[src/rtl/counter_scheduler.sv]
// Round-robin scheduler sharing one external up-counter between two requesters.
// Optional RUN-state watchdog enabled by defining CNT_SCHED_TIMEOUT_EN.
module counter_scheduler #(
  parameter int WIDTH   = 4,
  parameter int TIMEOUT = 31
) (
  input  logic             clk,
  input  logic             rst,
  input  logic [1:0]       req,
  input  logic [WIDTH-1:0] tgt0,
  input  logic [WIDTH-1:0] tgt1,
  input  logic [WIDTH-1:0] cnt_q,
  output logic [1:0]       gnt,
  output logic [1:0]       done,
  output logic             abort,
  output logic             cnt_clr,
  output logic             cnt_en,
  output logic             busy
);

  // state | meaning
  // IDLE  | arbitrate pending requests
  // CLEAR | clear shared counter for one cycle
  // RUN   | count until cnt_q matches latched target
  // DONE  | pulse done to the winner, then release grant
  typedef enum logic [1:0] {IDLE, CLEAR, RUN, DONE} state_t;

  state_t           state;
  logic [WIDTH-1:0] tgt_lat;
  logic             last_gnt;
  logic             win;
  logic             match;
  logic             to_hit;

  assign match = (cnt_q == tgt_lat);

  // On a tie the requester not served last time wins.
  always_comb begin
    win = 1'b0;
    case (req)
      2'b01:   win = 1'b0;
      2'b10:   win = 1'b1;
      2'b11:   win = ~last_gnt;
      default: win = 1'b0;
    endcase
  end

`ifdef CNT_SCHED_TIMEOUT_EN
  localparam int TW = $clog2(TIMEOUT + 1);
  logic [TW-1:0] tcnt;
  logic          abort_q;

  assign to_hit = (state == RUN) && (tcnt == TW'(TIMEOUT - 1));
  assign abort  = abort_q;

  always_ff @(posedge clk) begin
    if (!rst) begin
      tcnt    <= '0;
      abort_q <= 1'b0;
    end else begin
      if (state == CLEAR)
        tcnt <= '0;
      else if (state == RUN)
        tcnt <= tcnt + 1'b1;
      abort_q <= (state == RUN) && to_hit && !match;
    end
  end
`else
  assign to_hit = 1'b0;
  assign abort  = 1'b0;
`endif

  assign busy    = (state != IDLE);
  assign cnt_clr = (state == CLEAR);
  assign cnt_en  = (state == RUN) && !match && !to_hit;

  always_ff @(posedge clk) begin
    if (!rst) begin
      state    <= IDLE;
      gnt      <= 2'b00;
      done     <= 2'b00;
      tgt_lat  <= '0;
      last_gnt <= 1'b1;
    end else begin
      case (state)
        IDLE: begin
          done <= 2'b00;
          if (req != 2'b00) begin
            gnt     <= win ? 2'b10 : 2'b01;
            tgt_lat <= win ? tgt1 : tgt0;
            state   <= CLEAR;
          end
        end
        CLEAR: state <= RUN;
        RUN: begin
          if (match || to_hit) begin
            done  <= gnt;
            state <= DONE;
          end
        end
        DONE: begin
          done     <= 2'b00;
          gnt      <= 2'b00;
          last_gnt <= gnt[1];
          state    <= IDLE;
        end
        default: state <= IDLE;
      endcase
    end
  end

endmodule

[config.mk]
export PLATFORM = asap7
export DESIGN_NAME = counter_scheduler
export DESIGN_NICKNAME = d
export VERILOG_FILES = /design/src/rtl/counter_scheduler.sv
export SDC_FILE = /design/constraint.sdc
export NUM_CORES = 1
export LEC_CHECK = 0
export ABC_AREA = 0
export BUFFER_PORTS_ARGS = -buffer_cell BUFx2_ASAP7_75t_R
export CAP_MARGIN = 20
export CORE_ASPECT_RATIO = 1.1
export CORE_MARGIN = 0.75
export CORE_UTILIZATION = 40
export CORNER = TC
export DETAILED_ROUTE_END_ITERATION = 7
export HOLD_SLACK_MARGIN = 10.0
export PLACE_DENSITY_LB_ADDON = 0.12
export SLEW_MARGIN = 15
export SYNTH_ARGS = -nofsm -noshare
export SYNTH_HDL_FRONTEND = slang
export SYNTH_SLANG_ARGS = --single-unit
[constraint.sdc]
# times in ps, capacitances in fF
create_clock -name clk -period 220 [get_ports clk]
set_input_delay 22 -clock clk [delete_from_list [all_inputs] [get_ports clk]]
set_output_delay 22 -clock clk [all_outputs]
set_load 2 [all_outputs]
==> flow_results.xml, run 1 <==
<?xml version="1.0" encoding="UTF-8"?>
<metrics>
  <group name="floorplan">
    <metric name="initial_core_utilization" unit="">0.414</metric>
    <metric name="core_area" unit="sq um">22.0</metric>
    <metric name="std_cell_rows" unit="">18</metric>
    <metric name="die_area" unit="sq um">39.4</metric>
    <metric name="ios" unit="">24</metric>
    <metric name="die_h" unit="um">6.51</metric>
    <metric name="die_width" unit="um">6.05</metric>
  </group>
  <group name="clocking">
    <metric name="tritoncts.num_buffers" unit="">3</metric>
    <metric name="maximum_clock_insertion_buffer_count" unit="">2</metric>
    <metric name="cts_tree" unit="">done</metric>
    <metric name="worst_setup_hold_path_clk_slew" unit="ps">24</metric>
    <metric name="clk-insertion-delay-late" unit="ps">41</metric>
    <metric name="ctsHoldBuffers" unit="">0</metric>
    <metric name="ctsHtreeMaxLevel" unit="">1</metric>
    <metric name="root_buffer" unit="">BUFx2</metric>
    <metric name="cts.sinks" unit="">11</metric>
  </group>
  <group name="routing">
    <metric name="drt_drc_violations_left" unit="">0</metric>
    <metric name="num_vias" unit="">733</metric>
    <metric name="avgViaCountPerCell" unit="">5.20</metric>
    <metric name="firstDrtPassIters" unit="">2</metric>
    <metric name="final_antenna_net_count" unit="">0</metric>
    <metric name="drt_iter0_drc" unit="">2</metric>
    <metric name="wire_per_inst" unit="um">1.21</metric>
    <metric name="totalWireLength" unit="um">171</metric>
  </group>
  <group name="timing">
    <metric name="tmin_final" unit="ps">246</metric>
    <metric name="rsz0062_at_grt" unit="">true</metric>
    <metric name="fin_worst_skew" unit="ps">3.19</metric>
    <metric name="final-setup-viol-count" unit="">1</metric>
    <metric name="number_of_max_slew_violations_in_the_final_report" unit="">0</metric>
    <metric name="final.period_utilization" unit="">1.12</metric>
    <metric name="aggregate_negative_setup_slack" unit="ps">-26.1</metric>
    <metric name="worst_slew_margin_rel" unit="">0.837</metric>
    <metric name="worst-slew-pin-transition" unit="ps">52.1</metric>
    <metric name="achievable-frequency" unit="GHz">4.06</metric>
    <metric name="final_critical_path_setup_slack" unit="ps">-26.1</metric>
    <metric name="final_hold_viol_count" unit="">0</metric>
  </group>
  <group name="run_status">
    <metric name="failed_checks" unit="">negative setup slack</metric>
    <metric name="run_status" unit="">finished with violations</metric>
  </group>
  <group name="setup_path">
    <metric name="worstSetupStartpointType" unit="">register</metric>
    <metric name="timing.critical_path.to_type" unit="">output pin</metric>
    <metric name="critical_path.top_delay_family" unit="">simple AND/OR/NAND/NOR gates</metric>
    <metric name="number_of_buffers_and_inverters_on_the_critical_path" unit="">2</metric>
    <metric name="cell_chain_critical_path" unit="">XNOR2x1, OR4x2, NAND2x1, INVx1, BUFx3</metric>
    <metric name="critical_path.max_stage_delay" unit="ps">62</metric>
    <metric name="path_max_fanout" unit="">2</metric>
    <metric name="timing.setup.critical_path_class" unit="">reg2out</metric>
    <metric name="timing.critical_path.arrival" unit="ps">224</metric>
    <metric name="crit_slowest_cell" unit="">DFFHQNx1</metric>
    <metric name="cp_data_required_time" unit="ps">198</metric>
  </group>
  <group name="final_layout">
    <metric name="final_nets" unit="">122</metric>
    <metric name="mostFrequentLayoutCell" unit="">BUFx2</metric>
    <metric name="final_util" unit="">0.574</metric>
    <metric name="antenna-diode-count" unit="">0</metric>
    <metric name="final.fill_count" unit="">127</metric>
    <metric name="flow.area_growth_from_synthesis" unit="%">38.7</metric>
    <metric name="fraction_of_final_layout_cells_with_drive_strength_greater_than_1" unit="">0.495</metric>
    <metric name="layout.cells.most_common_list" unit="">BUFx2, INVx1, DFFHQNx1, BUFx3, OA21x2</metric>
  </group>
  <group name="grt">
    <metric name="wire_length_of_the_first_global_routing_pass" unit="um">293</metric>
    <metric name="grt_start_max_net_pins" unit="">15</metric>
    <metric name="via_count_of_the_first_global_routing_pass" unit="">734</metric>
    <metric name="groute.usage.overall" unit="">0.0603</metric>
    <metric name="gr-total-overflow" unit="">0</metric>
  </group>
  <group name="synth">
    <metric name="post_synth_inst_count" unit="">73</metric>
    <metric name="synth.net_count" unit="">89</metric>
    <metric name="synthesis.yosys.warnings" unit="">1</metric>
    <metric name="syn_area" unit="sq um">9.13</metric>
    <metric name="yosysSeqAreaShare" unit="">0.351</metric>
    <metric name="ys_types" unit="">22</metric>
    <metric name="syn-mean-instance-area" unit="sq um">0.125</metric>
    <metric name="number_of_register_bits_inferred_by_synthesis" unit="">11</metric>
  </group>
  <group name="power">
    <metric name="vdd.ir_drop.worst" unit="mV">6.39</metric>
    <metric name="report.power.total" unit="mW">0.179</metric>
    <metric name="leakage_power" unit="nW">11.0</metric>
    <metric name="power_per_cell_area" unit="nW/um^2">14100</metric>
  </group>
  <group name="place">
    <metric name="portBuffers" unit="">22</metric>
    <metric name="dp_hpwl" unit="um">130</metric>
    <metric name="gp_routability_congestion" unit="">0.506</metric>
  </group>
  <group name="flow_run">
    <metric name="number_of_max_capacitance_violations_reported" unit="">0</metric>
  </group>
  <group name="worst_hold_path">
    <metric name="hold_wc_path_type" unit="">in2reg</metric>
  </group>
</metrics>
-- registers in the layout (all words and copies together), names as in the netlist --
| signal | cells |
|---|---|
| done | 2 |
| state | 2 |
| tgt_lat | 4 |
| gnt | 2 |
| last_gnt | 1 |
-- metal layers --
layer	up-vias	part of all wire	GRT usage	routed length (um)
M7	-	0	0	0
M6	0	0	0	0
M5	0	0.041	0.0237	7
M4	15	0.076	0.0258	13
M3	38	0.49	0.125	84
M2	381	0.39	0.120	66
M1	299	-	-	-
-- worst paths after layout --
path	from	end	slack, ps	depth (start not counted)
setup / recovery	tgt_lat[1]	cnt_en	-26	5
hold / removal	rst	last_gnt	11	2
setup reg to reg	tgt_lat[1]	done[1]	8	5
hold reg to reg	state[0]	state[0]	75	2
-- kinds of logic after synthesis --
group	synth area share
compound gates	0.201
flops	0.351
buf+inv	0.107
simple gates	0.259
xor+xnor	0.0767
other cells	0.00479
-- through the flow --
step / hold WS (ps) / cells / instance area [sq um] / setup slack [ps]
floorplan: 45.7 / 73 / 9.13 / 8.01
global placement: 57.2 / 132 / 11.8 / 15.0
detailed placement: 57.0 / 132 / 11.8 / 13.1
CTS: 10.4 / 141 / 12.7 / -26.3
global route: 13.9 / 141 / 12.7 / -34.1
finish: 10.6 / 141 / 12.7 / -26.1
-- timing repair --
item	4_1_cts	5_1_grt
endpoints found under the hold margin	0	0
pin swaps	4	0
setup buffers	5	0
resized for setup	1	0
endpoints found under the setup margin	2	1
-- cell usage after synthesis --
library cell / number / share of area
AO21x1: 1 / 0.0096
BUFx6f: 2 / 0.032
AO22x1: 4 / 0.058
NOR2x1: 6 / 0.058
AND3x1: 2 / 0.019
BUFx2: 2 / 0.016
OR4x2: 1 / 0.013
XNOR2x1: 4 / 0.077
TIELOx1: 1 / 0.0048
OA211x2: 2 / 0.026
AOI211x1: 1 / 0.019
OR4x1: 1 / 0.011
AND2x2: 3 / 0.029
INVx2: 1 / 0.0064
OR3x1: 6 / 0.058
AND4x2: 1 / 0.013
INVx1: 11 / 0.053
OA21x2: 8 / 0.089
DFFHQNx1: 11 / 0.35
NOR3x1: 1 / 0.018
NAND2x1: 2 / 0.019
AND4x1: 2 / 0.022
-- power breakdown --
part / internal, mW / switching [mW] / leakage, nW
Sequential: 0.0664 / 0.00449 / 2.45
Combinational: 0.0294 / 0.0237 / 8.07
Clock: 0.0329 / 0.0218 / 0.512
-- cell type report --
class,count,area [sq um],share of cell area
Tie cell,1,0.0437,0.00346
Multi-Input combinational cell,45,4.90,0.387
Timing Repair Buffer,32,2.49,0.197
Inverter,12,0.539,0.0426
Sequential cell,11,3.21,0.253
Clock buffer,4,0.423,0.0334
Tap cell,36,1.05,0.0829
(Power assumes the default switching activity.)
==> inputs of run 2 (changes only) <==
--- a/config.mk
+++ b/config.mk
@@ -10,7 +10,7 @@
 export CAP_MARGIN = 20
 export CORE_ASPECT_RATIO = 1.1
 export CORE_MARGIN = 0.75
-export CORE_UTILIZATION = 40
+export CORE_UTILIZATION = 30
 export CORNER = TC
 export DETAILED_ROUTE_END_ITERATION = 7
 export HOLD_SLACK_MARGIN = 10.0
==> flow_results.xml, run 2 (synthesis gave the netlist of run 1 again) <==
<?xml version="1.0" encoding="UTF-8"?>
<metrics>
  <group name="run_status">
    <metric name="run_status" unit="">finished with violations</metric>
    <metric name="failed_checks" unit="">negative setup slack</metric>
  </group>
  <group name="setup_path">
    <metric name="worstSetupStartpoint" unit="">tgt_lat[3]</metric>
    <metric name="crit_slowest_cell" unit="">DFFHQNx1</metric>
    <metric name="critical_path.max_stage_delay" unit="ps">60</metric>
    <metric name="setup.reg_to_reg.worst_slack" unit="ps">-14</metric>
    <metric name="rr_endpoint" unit="">done[1]</metric>
    <metric name="cell_chain_critical_path" unit="">XNOR2x1, OR4x2, NAND2x1, INVx1, BUFx3</metric>
    <metric name="cp_data_required_time" unit="ps">198</metric>
    <metric name="timing.critical_path.to_type" unit="">output pin</metric>
    <metric name="critical_path.top_delay_family" unit="">simple AND/OR/NAND/NOR gates</metric>
    <metric name="number_of_buffers_and_inverters_on_the_critical_path" unit="">2</metric>
    <metric name="worstRegToRegCells" unit="">7</metric>
    <metric name="rr_startpoint" unit="">tgt_lat[3]</metric>
    <metric name="path_max_fanout" unit="">3</metric>
    <metric name="timing.setup.critical_path_class" unit="">reg2out</metric>
    <metric name="worstSetupStartpointType" unit="">register</metric>
    <metric name="timing.critical_path.arrival" unit="ps">226</metric>
  </group>
  <group name="routing">
    <metric name="detailroute.wirelength.m3" unit="um">85</metric>
    <metric name="totalWireLength" unit="um">177</metric>
    <metric name="drt_iter0_drc" unit="">17</metric>
    <metric name="firstDrtPassIters" unit="">2</metric>
    <metric name="final_antenna_net_count" unit="">0</metric>
    <metric name="num_vias" unit="">713</metric>
    <metric name="drt-m2-wl" unit="um">71</metric>
    <metric name="drt_drc_violations_left" unit="">0</metric>
    <metric name="routed-wl-m4" unit="um">10</metric>
    <metric name="avgViaCountPerCell" unit="">4.75</metric>
    <metric name="wire_per_inst" unit="um">1.18</metric>
  </group>
  <group name="power">
    <metric name="vdd.ir_drop.worst" unit="mV">4.86</metric>
    <metric name="power_switching_share" unit="">0.294</metric>
    <metric name="power_per_cell_area" unit="nW/um^2">12600</metric>
    <metric name="combinationalPowerShare" unit="">0.337</metric>
    <metric name="switchingPower" unit="mW">0.0485</metric>
    <metric name="clock_power_share" unit="">0.233</metric>
    <metric name="leakage_power" unit="nW">11.7</metric>
    <metric name="internal_power" unit="mW">0.116</metric>
    <metric name="seq_power_share" unit="">0.430</metric>
    <metric name="report.power.total" unit="mW">0.165</metric>
  </group>
  <group name="grt">
    <metric name="wire_length_of_the_first_global_routing_pass" unit="um">301</metric>
    <metric name="grt_start_max_net_pins" unit="">14</metric>
    <metric name="gr-total-overflow" unit="">0</metric>
    <metric name="via_count_of_the_first_global_routing_pass" unit="">769</metric>
    <metric name="groute.usage.overall" unit="">0.0507</metric>
  </group>
  <group name="floorplan">
    <metric name="die_h" unit="um">7.29</metric>
    <metric name="core_area" unit="sq um">29.7</metric>
    <metric name="std_cell_rows" unit="">21</metric>
    <metric name="initial_core_utilization" unit="">0.307</metric>
    <metric name="die_width" unit="um">6.76</metric>
    <metric name="die_area" unit="sq um">49.2</metric>
    <metric name="ios" unit="">24</metric>
  </group>
  <group name="timing">
    <metric name="final_hold_viol_count" unit="">0</metric>
    <metric name="fin_hold_ws" unit="ps">19.8</metric>
    <metric name="fin_worst_skew" unit="ps">2.33</metric>
    <metric name="final.period_utilization" unit="">1.13</metric>
    <metric name="achievable-frequency" unit="GHz">4.03</metric>
    <metric name="worst-slew-pin-transition" unit="ps">51.7</metric>
    <metric name="number_of_max_slew_violations_in_the_final_report" unit="">0</metric>
    <metric name="worst_slew_margin_rel" unit="">0.838</metric>
    <metric name="final_critical_path_setup_slack" unit="ps">-28.2</metric>
    <metric name="final-setup-viol-count" unit="">2</metric>
    <metric name="rsz0062_at_grt" unit="">true</metric>
    <metric name="tmin_final" unit="ps">248</metric>
  </group>
  <group name="place">
    <metric name="gp_routability_congestion" unit="">0.472</metric>
    <metric name="portBuffers" unit="">22</metric>
    <metric name="dp_hpwl" unit="um">135</metric>
    <metric name="numPlacedInstances" unit="">139</metric>
    <metric name="pre_cts_ws" unit="ps">2.18</metric>
  </group>
  <group name="flow_run">
    <metric name="number_of_max_capacitance_violations_reported" unit="">0</metric>
  </group>
  <group name="final_layout">
    <metric name="final_nets" unit="">125</metric>
    <metric name="largest_reg_flops" unit="">4</metric>
    <metric name="fraction_of_final_layout_cells_with_drive_strength_greater_than_1" unit="">0.509</metric>
    <metric name="mostFrequentLayoutCell" unit="">BUFx2</metric>
    <metric name="fin_cells" unit="">150</metric>
    <metric name="regMostFlops" unit="">tgt_lat</metric>
    <metric name="antenna-diode-count" unit="">0</metric>
    <metric name="final_util" unit="">0.440</metric>
    <metric name="flow.area_growth_from_synthesis" unit="%">43.3</metric>
    <metric name="layout.cells.most_common_list" unit="">BUFx2, BUFx3, INVx1, DFFHQNx1, OA21x2</metric>
    <metric name="final.fill_count" unit="">179</metric>
  </group>
  <group name="clocking">
    <metric name="clk-insertion-delay-late" unit="ps">40</metric>
    <metric name="maximum_clock_insertion_buffer_count" unit="">2</metric>
    <metric name="ctsHtreeMaxLevel" unit="">1</metric>
    <metric name="ctsHoldBuffers" unit="">0</metric>
    <metric name="cts_tree" unit="">done</metric>
    <metric name="worst_setup_hold_path_clk_slew" unit="ps">21</metric>
    <metric name="cts.sinks" unit="">11</metric>
    <metric name="tritoncts.num_buffers" unit="">3</metric>
    <metric name="root_buffer" unit="">BUFx2</metric>
  </group>
  <group name="worst_hold_path">
    <metric name="hold_path_startpoint" unit="">rst</metric>
    <metric name="hold_path_sink" unit="">last_gnt</metric>
    <metric name="number_of_cells_on_the_worst_hold_path" unit="">3</metric>
    <metric name="hold_wc_path_type" unit="">in2reg</metric>
  </group>
</metrics>
[run 2: changes by cell type in the layout (fill, tap and decap cells not counted)]
cell,before,now
BUFx10,1,0
BUFx2,24,25
BUFx3,11,12
BUFx6f,0,2
[run 2: cell type report]
| cell class | count | area (sq um) | share of cell area |
|---|---|---|---|
| Clock buffer | 4 | 0.292 | 0.0223 |
| Multi-Input combinational cell | 45 | 4.90 | 0.375 |
| Sequential cell | 11 | 3.21 | 0.245 |
| Tap cell | 42 | 1.22 | 0.0936 |
| Tie cell | 1 | 0.0437 | 0.00334 |
| Timing Repair Buffer | 35 | 2.87 | 0.220 |
| Inverter | 12 | 0.539 | 0.0412 |
[run 2: worst max-delay path by stage]
stage / to / cells past startpoint
after global placement: state[0] / 4
after CTS: cnt_en / 5
after floorplan: state[0] / 4
after global routing: cnt_en / 5
after detailed placement: state[0] / 4
final: cnt_en / 5
[run 2: worst reg2reg max path, stage by stage, from the launching register on]
cell and delay, ps:
DFFHQNx1 60, XNOR2x1 25, OR4x2 51, BUFx3 24
BUFx6f 17, BUFx6f 16, NOR3x1 11, OR3x1 18
[run 2: timing repair]
item | CTS | global route
pin swaps | 4 | 3
setup buffers | 4 | 4
endpoints found under the setup margin | 1 | 3
gates resized for setup | 1 | 3
gates cloned | 0 | 0
[run 2: stage by stage]
stage | setup TNS, ps | instance area, sq um
floorplan | 0 | 9.13
global placement | 0 | 12.0
detailed placement | 0 | 12.0
CTS | -37.8 | 12.7
global route | -58.2 | 13.1
finish | -41.9 | 13.1
[run 2: routing by layer]
layer  part of all wire  vias up  global-route usage
M1                    -      305                   -
M4                0.056       18              0.0171
M6                    0        0                   0
M2                 0.40      360               0.104
M7                    0        -                   0
M5                0.056        0              0.0274
M3                 0.48       30               0.101
[run 2: power by group through the flow]
stage	clock (mW)	combinational (mW)	sequential, mW
2_1_floorplan	0	0.0358	0.0736
3_3_place_gp	0	0.0490	0.0736
3_5_place_dp	0	0.0486	0.0737
4_1_cts	0.0395	0.0527	0.0709
5_1_grt	0.0422	0.0590	0.0711
6_report	0.0384	0.0555	0.0708
==> inputs of run 3 (changes only) <==
--- a/config.mk
+++ b/config.mk
@@ -13,8 +13,10 @@
 export CORE_UTILIZATION = 30
 export CORNER = TC
 export DETAILED_ROUTE_END_ITERATION = 7
+export GPL_TIMING_DRIVEN = 0
 export HOLD_SLACK_MARGIN = 10.0
 export PLACE_DENSITY_LB_ADDON = 0.12
+export SETUP_SLACK_MARGIN = 5.0
 export SLEW_MARGIN = 15
 export SYNTH_ARGS = -nofsm -noshare
 export SYNTH_HDL_FRONTEND = slang
==> flow_results.xml, run 3 (synthesis gave the netlist of run 1 again) <==
<?xml version="1.0" encoding="UTF-8"?>
<metrics>
  <group name="run_status">
    <metric name="run_status" unit="">finished with violations</metric>
    <metric name="failed_checks" unit="">negative setup slack</metric>
  </group>
  <group name="timing">
    <metric name="number_of_max_slew_violations_in_the_final_report" unit="">0</metric>
    <metric name="final.period_utilization" unit="">1.10</metric>
    <metric name="fin_worst_skew" unit="ps">2.85</metric>
    <metric name="final_hold_viol_count" unit="">0</metric>
    <metric name="worst-slew-pin-transition" unit="ps">51.1</metric>
    <metric name="worst_slew_margin_rel" unit="">0.840</metric>
    <metric name="rsz0062_at_grt" unit="">true</metric>
    <metric name="tmin_final" unit="ps">243</metric>
    <metric name="final_critical_path_setup_slack" unit="ps">-23.0</metric>
    <metric name="final-setup-viol-count" unit="">1</metric>
    <metric name="achievable-frequency" unit="GHz">4.12</metric>
  </group>
  <group name="setup_path">
    <metric name="path_max_fanout" unit="">2</metric>
    <metric name="setup.reg_to_reg.worst_slack" unit="ps">5</metric>
    <metric name="rr_endpoint" unit="">state[0]</metric>
    <metric name="timing.critical_path.to_type" unit="">output pin</metric>
    <metric name="rr_startpoint" unit="">tgt_lat[2]</metric>
    <metric name="timing.setup.critical_path_class" unit="">reg2out</metric>
    <metric name="worstSetupStartpointType" unit="">register</metric>
    <metric name="timing.critical_path.arrival" unit="ps">221</metric>
    <metric name="worstRegToRegCells" unit="">5</metric>
    <metric name="cp_data_required_time" unit="ps">198</metric>
  </group>
  <group name="floorplan">
    <metric name="ios" unit="">24</metric>
    <metric name="initial_core_utilization" unit="">0.307</metric>
    <metric name="die_width" unit="um">6.76</metric>
    <metric name="core_area" unit="sq um">29.7</metric>
    <metric name="die_area" unit="sq um">49.2</metric>
    <metric name="die_h" unit="um">7.29</metric>
    <metric name="std_cell_rows" unit="">21</metric>
  </group>
  <group name="clocking">
    <metric name="tritoncts.num_buffers" unit="">3</metric>
    <metric name="clk-insertion-delay-late" unit="ps">40</metric>
    <metric name="cts_tree" unit="">done</metric>
    <metric name="cts.sinks" unit="">11</metric>
    <metric name="worst_setup_hold_path_clk_slew" unit="ps">20</metric>
    <metric name="ctsHtreeMaxLevel" unit="">1</metric>
    <metric name="root_buffer" unit="">BUFx2</metric>
    <metric name="maximum_clock_insertion_buffer_count" unit="">2</metric>
  </group>
  <group name="power">
    <metric name="clock_power_share" unit="">0.238</metric>
    <metric name="switchingPower" unit="mW">0.0478</metric>
    <metric name="internal_power" unit="mW">0.113</metric>
    <metric name="power_per_cell_area" unit="nW/um^2">12700</metric>
    <metric name="leakage_power" unit="nW">10.9</metric>
    <metric name="combinationalPowerShare" unit="">0.316</metric>
    <metric name="report.power.total" unit="mW">0.161</metric>
    <metric name="power_switching_share" unit="">0.297</metric>
    <metric name="vdd.ir_drop.worst" unit="mV">4.17</metric>
    <metric name="seq_power_share" unit="">0.446</metric>
  </group>
  <group name="final_layout">
    <metric name="largest_reg_flops" unit="">4</metric>
    <metric name="regMostFlops" unit="">tgt_lat</metric>
    <metric name="mostFrequentLayoutCell" unit="">BUFx2</metric>
    <metric name="final_nets" unit="">121</metric>
    <metric name="fraction_of_final_layout_cells_with_drive_strength_greater_than_1" unit="">0.510</metric>
    <metric name="antenna-diode-count" unit="">0</metric>
    <metric name="layout.cells.most_common_list" unit="">BUFx2, INVx1, DFFHQNx1, OA21x2, BUFx3</metric>
    <metric name="flow.area_growth_from_synthesis" unit="%">38.8</metric>
  </group>
  <group name="grt">
    <metric name="grt_start_max_net_pins" unit="">11</metric>
    <metric name="gr-total-overflow" unit="">0</metric>
    <metric name="via_count_of_the_first_global_routing_pass" unit="">734</metric>
    <metric name="groute.usage.overall" unit="">0.0503</metric>
    <metric name="wire_length_of_the_first_global_routing_pass" unit="um">297</metric>
  </group>
  <group name="routing">
    <metric name="wire_per_inst" unit="um">1.19</metric>
    <metric name="final_antenna_net_count" unit="">0</metric>
    <metric name="avgViaCountPerCell" unit="">4.77</metric>
    <metric name="num_vias" unit="">697</metric>
    <metric name="totalWireLength" unit="um">174</metric>
    <metric name="drt_iter0_drc" unit="">10</metric>
    <metric name="drt_drc_violations_left" unit="">0</metric>
    <metric name="firstDrtPassIters" unit="">2</metric>
  </group>
  <group name="worst_hold_path">
    <metric name="hold_wc_path_type" unit="">in2reg</metric>
    <metric name="hold_path_startpoint" unit="">tgt1[0]</metric>
    <metric name="hold_path_sink" unit="">tgt_lat[0]</metric>
    <metric name="number_of_cells_on_the_worst_hold_path" unit="">3</metric>
  </group>
  <group name="place">
    <metric name="dp_hpwl" unit="um">135</metric>
    <metric name="portBuffers" unit="">22</metric>
    <metric name="gp_routability_congestion" unit="">0.467</metric>
    <metric name="pre_cts_ws" unit="ps">-0.193</metric>
  </group>
  <group name="flow_run">
    <metric name="number_of_max_capacitance_violations_reported" unit="">0</metric>
  </group>
</metrics>
## run 3: changes by cell type in the layout (fill, tap and decap cells not counted), sizes merged
cell | before | now
BUF | 39 | 35
## run 3: stage by stage
step / util / instance area [sq um] / hold slack [ps] / cells / TNS [ps]
detailed placement: 0.403 / 12.0 / 67.3 / 137 / -0.193
CTS: 0.431 / 12.8 / 20.1 / 147 / -26.9
finish: 0.427 / 12.7 / 22.2 / 146 / -23.0
floorplan: - / 9.13 / 45.7 / 73 / 0
global placement: 0.403 / 12.0 / 67.1 / 137 / -1.31
global route: 0.427 / 12.7 / 20.0 / 146 / -37.0
## run 3: critical path, stage by stage, from the launching register on
cell	delay (ps)
DFFHQNx1	60
XNOR2x1	26
OR4x2	49
NAND2x1	16
INVx1	10
BUFx3	19
## run 3: worst max-delay path by stage
stage | depth (start not counted) | startpoint | to
5_1_grt | 5 | tgt_lat[2] | cnt_en
6_report | 5 | tgt_lat[2] | cnt_en
3_3_place_gp | 4 | tgt_lat[2] | state[0]
4_1_cts | 5 | tgt_lat[2] | cnt_en
2_1_floorplan | 4 | tgt_lat[2] | state[0]
3_5_place_dp | 4 | tgt_lat[0] | state[0]
## run 3: routing by layer
metal  global-route usage  routed length (um)
M7                      0                   0
M6                      0                   0
M5                 0.0329                  13
M4                 0.0189                  12
M3                 0.0899                  74
M2                  0.109                  74
## run 3: power by group through the flow
| stage | sequential [mW] | clock [mW] | combinational (mW) |
|---|---|---|---|
| floorplan | 0.0736 | 0 | 0.0358 |
| global placement | 0.0743 | 0 | 0.0480 |
| detailed placement | 0.0742 | 0 | 0.0481 |
| CTS | 0.0714 | 0.0398 | 0.0539 |
| global route | 0.0721 | 0.0417 | 0.0539 |
| finish | 0.0717 | 0.0382 | 0.0508 |
## run 3: cell type report
class,count,area [sq um]
Timing Repair Buffer,28,2.14
Buffer,3,0.292
Multi-Input combinational cell,45,4.90
Fill cell,184,17.0
Sequential cell,11,3.22
Inverter,12,0.554
Clock buffer,4,0.292
Tap cell,42,1.22
Tie cell,1,0.0437
## run 3: repair_timing
item,in CTS,in global routing
hold buffers,0,0
setup endpoints to repair,4,11
resized for setup,1,2
pin swaps,3,1
gates cloned,0,0
setup buffers,6,0
endpoints found under the hold margin,0,0
